## src/rtl/counter_countdown.sv

```systemverilog
// ---------------------------------------------------------------------------
// counter_countdown
//
// Loadable down-counter (timer). A load captures d (saturated to MAX) into
// both the live count and the reload register. While running, each enabled
// cycle decrements the count. When the count expires, a one-cycle,
// registered terminal-count pulse (tc) is produced.
//
//   one-shot : q goes 1 -> 0. tc is high in the cycle that shows q=0. The
//              state passes through EXPIRE for that cycle, then to IDLE.
//   periodic : q goes 1 -> reload. tc is high in the cycle that shows the
//              reloaded value. The state stays in RUN, so q never reads 0.
//
// A load has priority over every other input in every state, and it
// suppresses tc in the cycle it is accepted.
//
// Optional build macro: COUNTER_COUNTDOWN_STICKY_EN
//   When it is defined, the macro adds an `expired` output. The flag is set
//   whenever tc is issued and stays set until reset or the next accepted
//   load, so a slow consumer can still see an expiry after the tc pulse.
// ---------------------------------------------------------------------------
module counter_countdown #(
  parameter int MAX   = 12,
  parameter int WIDTH = $clog2(MAX + 1)
) (
  input  logic             clock,
  input  logic             reset_n,
  input  logic [WIDTH-1:0] d,
  input  logic             load,
  input  logic             enable,
  input  logic             periodic,
  output logic [WIDTH-1:0] q,
  output logic             tc,
`ifdef COUNTER_COUNTDOWN_STICKY_EN
  output logic             expired,
`endif
  output logic             busy
);

  typedef enum logic [1:0] {
    IDLE   = 2'd0,
    RUN    = 2'd1,
    EXPIRE = 2'd2
  } state_t;

  localparam logic [WIDTH-1:0] MAX_W = WIDTH'(MAX);
  localparam logic [WIDTH-1:0] ONE_W = WIDTH'(1);
  localparam logic [WIDTH-1:0] ZERO_W = '0;

  state_t           state, state_nxt;
  logic [WIDTH-1:0] reload, reload_nxt;
  logic [WIDTH-1:0] q_nxt;
  logic             tc_nxt;
  logic             busy_nxt;
  logic [WIDTH-1:0] ld;

  // Saturate the load value to MAX; the comparison is unsigned.
  always_comb begin
    ld = (d > MAX_W) ? MAX_W : d;
  end

  // Next-state, next-count and terminal-count decode.
  // NOTE: every output of this block gets a default first, so no path leaves
  // a signal unassigned and no latch is inferred.
  always_comb begin
    state_nxt  = state;
    q_nxt      = q;
    reload_nxt = reload;
    tc_nxt     = 1'b0;

    if (load) begin
      // A load wins over everything, including a coincident expiry.
      q_nxt      = ld;
      reload_nxt = ld;
      state_nxt  = (ld != ZERO_W) ? RUN : IDLE;
    end else begin
      unique case (state)
        IDLE: begin
          // The count holds and enable is ignored.
        end

        RUN: begin
          if (enable) begin
            if (q > ONE_W) begin
              q_nxt = q - ONE_W;
            end else if (q == ONE_W) begin
              tc_nxt = 1'b1;
              if (periodic) begin
                q_nxt = reload;
              end else begin
                q_nxt     = ZERO_W;
                state_nxt = EXPIRE;
              end
            end else begin
              // q==0 cannot occur in RUN; leave quietly rather than underflow.
              state_nxt = IDLE;
            end
          end
        end

        EXPIRE: begin
          // The single cycle showing q=0 and tc=1 is over; go back to idle.
          state_nxt = IDLE;
        end

        default: begin
          state_nxt = IDLE;
        end
      endcase
    end

    busy_nxt = (state_nxt == RUN);
  end

  // State, count, reload and registered outputs.
  // NOTE: sequential state uses non-blocking assignments, so every register
  // samples values from before the edge, whatever order the statements run in.
  always_ff @(posedge clock or negedge reset_n) begin
    if (!reset_n) begin
      state  <= IDLE;
      q      <= '0;
      reload <= '0;
      tc     <= 1'b0;
      busy   <= 1'b0;
    end else begin
      state  <= state_nxt;
      q      <= q_nxt;
      reload <= reload_nxt;
      tc     <= tc_nxt;
      busy   <= busy_nxt;
    end
  end

`ifdef COUNTER_COUNTDOWN_STICKY_EN
  // Sticky expiry flag: set whenever tc is issued, cleared by a load.
  always_ff @(posedge clock or negedge reset_n) begin
    if (!reset_n) begin
      expired <= 1'b0;
    end else if (tc_nxt) begin
      expired <= 1'b1;
    end else if (load) begin
      expired <= 1'b0;
    end
  end
`endif

endmodule

```

## config.mk

```make
export PLATFORM = ihp-sg13g2
export DESIGN_NAME = counter_countdown
export DESIGN_NICKNAME = d
export VERILOG_FILES = /design/src/rtl/counter_countdown.sv
export SDC_FILE = /design/constraint.sdc
export NUM_CORES = 1
export LEC_CHECK = 0
export BUFFER_PORTS_ARGS = -buffer_cell sg13g2_buf_2
export CAP_MARGIN = 25
export CORE_AREA = 20 20 83 86
export DETAILED_ROUTE_END_ITERATION = 10
export DIE_AREA = 0 0 103 106
export GPL_TIMING_DRIVEN = 0
export PLACE_DENSITY = 0.45
export SETUP_SLACK_MARGIN = 0.1
export SLEW_MARGIN = 5
export SYNTH_ARGS = -nofsm -noshare
export SYNTH_HDL_FRONTEND = slang
export SYNTH_SLANG_ARGS = --single-unit
```

## constraint.sdc

```tcl
create_clock -name clock -period 1.1 [get_ports clock]
set_input_delay 0.22 -clock clock [delete_from_list [all_inputs] [get_ports clock]]
set_output_delay 0.22 -clock clock [all_outputs]
set_load 0.02 [all_outputs]
```

==> run_results.csv, run 1 <==
group,metric,value,unit
logic_synthesis,synth_comb_area_leader,"simple AND/OR/NAND/NOR gates",
setup_path,start_kind,"flip-flop",
floorplanning,dieArea,10900,sq um
setup_path,critPathCaptureType,"flip-flop",
grt,grt_pass1_wl,3920,um
clock_tree,clock_latency,0.17,ns
logic_synthesis,synth_commonest_cells,"dfrbpq_1 (11), inv_1 (9), o21ai_1 (7), nand2_1 (5), nor3_1 (5)",
layout,drive_gt1_share,31.6,%
power_and_ir_drop,ir_drop,3.10,mV
min_path,hold_path.class,"in -> reg",
setup_path,cp.required,1.15,ns
logic_synthesis,synth.area.top_cells,"dfrbpq_1 (48%), o21ai_1 (5.6%), inv_1 (4.3%)",
sta,setup_violations,0,
sta,worst_pin_slew,0.246,ns
logic_synthesis,yosys.area_share.simple,26.1,%
floorplanning,die_w,103,um
sta,fin_crit,0.898,ns
setup_path,path_class,"reg -> reg",
logic_synthesis,synth_top_area_share,47.8,%
logic_synthesis,ys_warn_count,1,
sta,fmax,1110,MHz
logic_synthesis,ys_ff_latch,11,
placement,gp_congestion,0.500,
floorplanning,io_pins,15,
logic_synthesis,avgSynthCellArea,16.1,sq um
floorplanning,num_rows,16,
grt,grt_max_degree,9,
sta,finalCritPeriodShare,81.6,%
logic_synthesis,synthXorXnorAreaFrac,0,%
clock_tree,clkSlewWorstSetupHoldPaths,0.08,ns
grt,antenna_found_initial,0,
layout,final_area,1350,sq um
drt,dr_total_vias,553,
clock_tree,cts_buffers,3,
logic_synthesis,mappedNetlistArea,1130,sq um
drt,drc,0,
run,cap_violations,0,
drt,totalWireLength,2390,um
power_and_ir_drop,power_leakage,156,nW
layout,nets,105,
logic_synthesis,synth_compound_area_share,12.9,%
sta,final.setup_skew,0.0113,ns
logic_synthesis,yosysMostFrequentCell,"dfrbpq_1",
sta,drv_slew,0,
sta,setup_tns,0,ns
sta,slew-limit-headroom,90.2,%
clock_tree,cts_tree,"done",
sta,rsz0062_at_grt,"true",
drt,ant_nets,0,
floorplanning,die_h,106,um
logic_synthesis,synth_cell_types,23,
grt,grt_use_total,3.33,%
logic_synthesis,synthMuxAreaShare,3.22,%
setup_path,arrival,0.95,ns
floorplanning,initial_utilization,29.9,%
sta,drv_fanout,0,
drt,vias_per_cell,5.82,
floorplanning,tap_cells,0,
setup_path,critPathMaxFanout,8,
clock_tree,clock_sink_count,11,
outcome,status,"completed",
layout,num_antenna_cells,0,
placement,io_buffers,13,
layout,syn_to_final_growth,20.1,%
grt,grt-ovfl-total,0,
logic_synthesis,netlist_instances,70,
logic_synthesis,synth_nets,79,
placement,dpl.hpwl,1860,um
clock_tree,clockBufferDepth,2,
logic_synthesis,synth.largest_area_cell,"dfrbpq_1",
grt,grt_pass1_vias,605,
clock_tree,cts_hold_buffers,0,
logic_synthesis,yosysSeqAreaShare,47.8,%
drt,drt_first_pass_iters,4,
placement,dpl_cell_area,1290,sq um
drt,drt_first_iter_violations,51,
drt,post_drt_wl_per_cell,25.2,um
logic_synthesis,ys.flop_type,"dfrbpq_1",
power_and_ir_drop,powerDensity,679,nW/um^2
clock_tree,htree_levels,1,
sta,final_hold_viol_count,0,
layout,fill_cells,254,
floorplanning,core,3770,sq um
clock_tree,root_buffer,"buf_2",
-- per-layer routing --
layer / share of wire (%) / vias to the layer above / wire (um) / global-route usage, %
Metal3: 43 / 7 / 1040 / 4.61
Metal4: 2.2 / 0 / 52 / 0.230
Metal2: 54 / 247 / 1300 / 9.24
Metal5: 0 / - / 0 / 0
Metal1: - / 299 / - / -
-- cell type report --
| type | count | area, sq um | share of cell area (%) |
|---|---|---|---|
| sequential | 11 | 541 | 39.9 |
| inverter | 10 | 56.2 | 4.16 |
| timing repair buffer | 21 | 189 | 13.9 |
| buffer | 4 | 56.2 | 4.16 |
| clock inverter | 1 | 5.44 | 0.402 |
| multi-input combinational | 45 | 479 | 35.4 |
| clock buffer | 3 | 27.2 | 2.01 |
-- worst paths after layout --
check | cells past startpoint | to | slack, ns | startpoint
max | 5 | state[1] | 0.20 | q[2]
min | 2 | tc | 0.19 | load
max reg2reg | 5 | state[1] | 0.20 | q[2]
min reg2reg | 2 | reload[0] | 0.30 | reload[0]
max in group asynchronous | 2 | q[1] | 0.53 | reset_n
min in group asynchronous | 1 | reload[1] | 0.26 | reset_n
-- what timing repair did --
item                                    CTS  global route
endpoints found under the setup margin    0             7
resized for setup                         0             7
setup buffers                             0             2
-- metrics by stage --
stage               instances  utilization [%]  setup slack, ns  total power, W  hold slack [ns]
floorplan                  70                -            0.275        0.000702            0.268
global placement           83             33.0            0.200        0.000761            0.283
detailed placement         89             34.1           0.0601        0.000773            0.287
CTS                        93             35.0            0.106        0.000913            0.186
global route               95             35.9           0.0967        0.000961            0.179
finish                     95             35.9            0.202        0.000919            0.189
-- power breakdown --
| group | internal [W] | total (W) | switching, W |
|---|---|---|---|
| clock network | 0.0000575 | 0.000148 | 0.0000905 |
| logic | 0.0000781 | 0.000182 | 0.000104 |
| registers | 0.000573 | 0.000589 | 0.0000160 |
-- state kept, by name, summed over array words and instances, names as in the netlist --
| register | count |
|---|---|
| q | 4 |
| reload | 4 |
| busy | 1 |
| state | 1 |
| tc | 1 |
-- layout by cell type, fill, tap and decap left out, types with 3 or more instances in the layout --
cell	synthesis	final
o21ai_1	7	7
nand3_1	3	3
buf_2	2	21
nor3_1	5	5
dfrbpq_1	11	10
inv_1	9	10
nor2_1	3	3
buf_1	0	4
nand2_1	5	4
nor4_1	3	3
-- cells by family (layout without fill, tap and decap cells) --
family	count (synthesis)	count (layout)
and+or+nand+nor	29	29
AOI/OAI and AO/OA	14	14
buffers and inverters	14	39
DFF	11	11
muxes	2	2
-- critical path, cell delays in order (launching register included) --
cell      delay, ns
dfrbpq_1       0.20
buf_2          0.12
nor3_2         0.16
inv_2          0.05
nor4_2         0.13
and2_1         0.11
Power figures use the tool's default switching activity.
==> inputs of run 2 (changes only) <==
==> constraint.sdc (replaced) <==
create_clock -name clock -period 0.9 [get_ports clock]
set_input_delay 0.18 -clock clock [delete_from_list [all_inputs] [get_ports clock]]
set_output_delay 0.18 -clock clock [all_outputs]
set_load 0.02 [all_outputs]
==> run_results.csv, run 2 (same netlist as run 1, synthesis figures left out) <==
group,metric,value,unit
clock_tree,clockBufferDepth,2,
layout,multi_input_area,494,sq um
outcome,status,"completed",
layout,layout_commonest_cell,"buf_2",
sta,worst_pin_slew,0.245,ns
layout,final_area,1550,sq um
drt,totalWireLength,2480,um
clock_tree,cts_buffers,3,
min_path,hold_start,"d[0]",
min_path,holdPathStages,3,
floorplanning,io_pins,15,
setup_path,ff2ff_setup_slack,0.04,ns
grt,antenna_found_initial,0,
clock_tree,clkSlewWorstSetupHoldPaths,0.07,ns
setup_path,path_class,"reg -> out",
layout,seqCellArea,544,sq um
run,cap_violations,0,
floorplanning,die_h,106,um
layout,syn_to_final_growth,37.2,%
drt,post_drt_wl_per_cell,24.1,um
clock_tree,clock_sink_count,11,
clock_tree,clock_latency,0.17,ns
sta,final_hold_viol_count,0,
drt,drt_first_iter_violations,41,
grt,grt_max_degree,9,
setup_path,r2r_start,"state[1]",
placement,dpl_cell_area,1290,sq um
clock_tree,htree_levels,1,
floorplanning,num_rows,16,
floorplanning,core,3770,sq um
sta,drv_fanout,0,
layout,fill_cells,262,
floorplanning,dieArea,10900,sq um
layout,num_antenna_cells,0,
power_and_ir_drop,powerDensity,795,nW/um^2
drt,drt_first_pass_iters,4,
clock_tree,root_buffer,"buf_2",
placement,io_buffers,13,
sta,fmax,1150,MHz
layout,final_cell_mix,"buf_2 (18), inv_1 (9), buf_1 (9)",
sta,slew-limit-headroom,90.2,%
min_path,holdPathEnd,"reload[0]",
layout,nets,113,
sta,worst_slack,0.0303,ns
grt,grt-ovfl-total,0,
min_path,hold_path.class,"in -> reg",
drt,drc,0,
layout,reg.largest.list,"q x4, reload x4",
sta,setup_violations,0,
power_and_ir_drop,p_total,0.00123,W
placement,dp.cells,89,
layout,drive_gt1_share,36.9,%
grt,grt_use_total,3.45,%
sta,drv_slew,0,
setup_path,r2r-end,"q[3]",
drt,vias_per_cell,5.77,
drt,wl_metal2,1310,um
setup_path,cp.required,0.72,ns
grt,grt_pass1_vias,624,
setup_path,arrival,0.69,ns
drt,ant_nets,0,
drt,wl_metal4,26,um
floorplanning,die_w,103,um
grt,grt_pass1_wl,4050,um
sta,fin_crit,0.870,ns
placement,dpl.hpwl,1830,um
sta,rsz0062_at_grt,"true",
layout,final_cells,103,
setup_path,start_kind,"flip-flop",
power_and_ir_drop,ir_drop,4.23,mV
power_and_ir_drop,power_leakage,144,nW
setup_path,critPathMaxFanout,5,
placement,gp_congestion,0.501,
placement,dp_slack,-0.103,ns
setup_path,reg2reg_depth,6,
floorplanning,initial_utilization,29.9,%
drt,dr_total_vias,594,
setup_path,critPathCaptureType,"output pin",
sta,final.setup_skew,0.00239,ns
clock_tree,cts_tree,"done",
sta,finalCritPeriodShare,96.6,%
sta,hold-worst-slack,0.194,ns
floorplanning,tap_cells,0,
drt,wl_metal3,1150,um
## run 2: changes by cell type in the layout (fill, tap and decap cells not counted), sizes merged
cell | previous run | this run
buf | 28 | 36
## run 2: power by group
part	switching [W]	internal, W
Combinational	0.000148	0.000180
Clock	0.000107	0.0000701
Sequential	0.0000194	0.000704
Total	0.000275	0.000954
## run 2: layout make-up
cell class | instances | area share (%)
Buffer | 4 | 3.64
Clock buffer | 3 | 1.76
Multi-Input combinational cell | 45 | 31.9
Sequential cell | 11 | 35.2
Inverter | 10 | 3.76
Timing Repair Buffer | 29 | 23.4
Clock inverter | 1 | 0.352
## run 2: layer usage
metal	track usage (%)	share of wire, %
Metal5	0	0
Metal4	0	1.0
Metal2	8.97	53
Metal3	5.37	46
## run 2: how the worst max path moves through the flow
stage | startpoint | endpoint | slack, ns | cells after the start
floorplan | q[3] | q[0] | 0.11 | 4
global placement | d[2] | q[1] | 0.03 | 5
detailed placement | enable | q[3] | -0.10 | 7
CTS | q[1] | state[1] | 0.04 | 5
global route | state[1] | q[3] | -0.03 | 6
finish | q[2] | q[2] | 0.03 | 4
## run 2: metrics by stage
| step | TNS (ns) | util (%) |
|---|---|---|
| finish | 0 | 41.0 |
| floorplan | 0 | - |
| global route | -0.0696 | 41.0 |
| CTS | 0 | 38.9 |
| global placement | 0 | 33.1 |
| detailed placement | -0.294 | 34.3 |
## run 2: critical path: stages (launching register included)
cell and delay (ns):
dfrbpq_2 0.21, buf_8 0.08, buf_2 0.09, buf_16 0.08, buf_8 0.07
## run 2: timing repair
item	4_1_cts	5_1_grt
gates cloned	0	0
pin swaps	8	6
gates resized for setup	15	7
setup buffers	7	3
hold buffers	0	0
endpoints found under the setup margin	8	8
==> inputs of run 3 (changes only) <==
--- a/config.mk
+++ b/config.mk
@@ -11,7 +11,7 @@
 export DETAILED_ROUTE_END_ITERATION = 10
 export DIE_AREA = 0 0 103 106
 export GPL_TIMING_DRIVEN = 0
-export PLACE_DENSITY = 0.45
+export PLACE_DENSITY_LB_ADDON = 0.3
 export SETUP_SLACK_MARGIN = 0.1
 export SLEW_MARGIN = 5
 export SYNTH_ARGS = -nofsm -noshare
==> run_results.csv, run 3 (same netlist as run 1, synthesis figures left out) <==
group,metric,value,unit
drt,vias_per_cell,5.78,
grt,grt_max_degree,9,
clock_tree,clock_sink_count,11,
drt,drt_first_pass_iters,4,
layout,final_cell_mix,"buf_2 (18), buf_1 (10), inv_1 (9)",
drt,dr_total_vias,601,
drt,drt_first_iter_violations,41,
setup_path,start_kind,"flip-flop",
power_and_ir_drop,p_total,0.00123,W
power_and_ir_drop,powerDensity,786,nW/um^2
floorplanning,die_h,106,um
sta,final_hold_viol_count,0,
sta,final.setup_skew,0.00556,ns
clock_tree,clock_latency,0.17,ns
sta,rsz0062_at_grt,"true",
clock_tree,htree_levels,1,
setup_path,critPathMaxFanout,4,
placement,dp.cells,89,
clock_tree,cts_tree,"done",
grt,grt_use_total,3.04,%
floorplanning,die_w,103,um
layout,syn_to_final_growth,38.6,%
sta,worst_slack,0.0304,ns
sta,setup_violations,0,
layout,layout_commonest_cell,"buf_2",
placement,dpl_cell_area,1290,sq um
floorplanning,core,3770,sq um
placement,dp_slack,-0.0986,ns
setup_path,path_class,"reg -> reg",
sta,drv_slew,0,
floorplanning,initial_utilization,29.9,%
sta,finalCritPeriodShare,96.6,%
placement,io_buffers,13,
sta,drv_fanout,0,
layout,drive_gt1_share,40.4,%
run,cap_violations,0,
clock_tree,clockBufferDepth,2,
layout,nets,114,
sta,worst_pin_slew,0.255,ns
floorplanning,num_rows,16,
floorplanning,dieArea,10900,sq um
floorplanning,io_pins,15,
grt,grt_pass1_vias,603,
setup_path,arrival,0.92,ns
clock_tree,root_buffer,"buf_2",
min_path,hold_path.class,"in -> reg",
setup_path,cp.required,0.95,ns
layout,final_cells,104,
drt,post_drt_wl_per_cell,23.8,um
power_and_ir_drop,power_leakage,147,nW
sta,hold-worst-slack,0.143,ns
grt,antenna_found_initial,0,
layout,reg.largest.list,"q x4, reload x4",
floorplanning,tap_cells,0,
grt,grt_pass1_wl,3620,um
drt,drc,0,
setup_path,critPathCaptureType,"flip-flop",
drt,totalWireLength,2470,um
layout,final_area,1560,sq um
placement,dpl.hpwl,1740,um
sta,fin_crit,0.870,ns
clock_tree,clkSlewWorstSetupHoldPaths,0.07,ns
drt,ant_nets,0,
sta,slew-limit-headroom,89.8,%
layout,num_antenna_cells,0,
clock_tree,cts_buffers,3,
placement,gp_congestion,0.494,
outcome,status,"completed",
sta,fmax,1150,MHz
power_and_ir_drop,ir_drop,5.39,mV
grt,grt-ovfl-total,0,
[run 3: area by class of cell]
class | instances | area [sq um]
clock inverter | 1 | 5.44
multi-input combinational | 45 | 513
inverter | 10 | 58.1
clock buffer | 3 | 27.2
timing repair buffer | 30 | 356
sequential | 11 | 546
buffer | 4 | 56.2
fill | 245 | 2210
[run 3: metrics by stage]
stage	utilization, %	setup TNS (ns)
final	41.4	0
after global routing	41.4	-0.0168
after CTS	39.8	0
after detailed placement	34.3	-0.240
after global placement	33.1	0
after floorplan	-	0
[run 3: worst paths after layout]
| kind | slack (ns) | cells past startpoint | endpoint | start |
|---|---|---|---|---|
| hold reg to reg | 0.31 | 2 | reload[0] | reload[0] |
| hold / removal | 0.14 | 2 | tc | load |
| setup / recovery | 0.03 | 5 | q[0] | q[2] |
| max in group asynchronous | 0.38 | 2 | q[1] | reset_n |
| setup reg to reg | 0.03 | 5 | q[0] | q[2] |
| min in group asynchronous | 0.20 | 1 | state[1] | reset_n |
[run 3: power by group]
group | internal, W | total [W] | switching [W]
logic | 0.000170 | 0.000320 | 0.000150
registers | 0.000706 | 0.000728 | 0.0000222
clock network | 0.0000702 | 0.000180 | 0.000110
[run 3: timing repair]
item,CTS,global route
gates resized for setup,21,3
setup buffers,6,5
pin swaps,10,6
setup endpoints to repair,8,7
hold endpoints to repair,0,0
hold buffers,0,0
[run 3: layer usage]
| layer | track usage (%) | vias to the layer above | wire length, um | part of all wire [%] |
|---|---|---|---|---|
| Metal4 | 0 | 0 | 46 | 1.9 |
| Metal5 | 0 | - | 0 | 0 |
| Metal1 | - | 320 | - | - |
| Metal2 | 7.91 | 270 | 1350 | 54 |
| Metal3 | 4.74 | 11 | 1080 | 44 |
[run 3: critical path, cell delays in order (launching register included)]
cell and delay, ns:
dfrbpq_2 0.21, buf_8 0.08, nor3_2 0.16, a21o_1 0.16, a21oi_2 0.06, o21ai_1 0.08
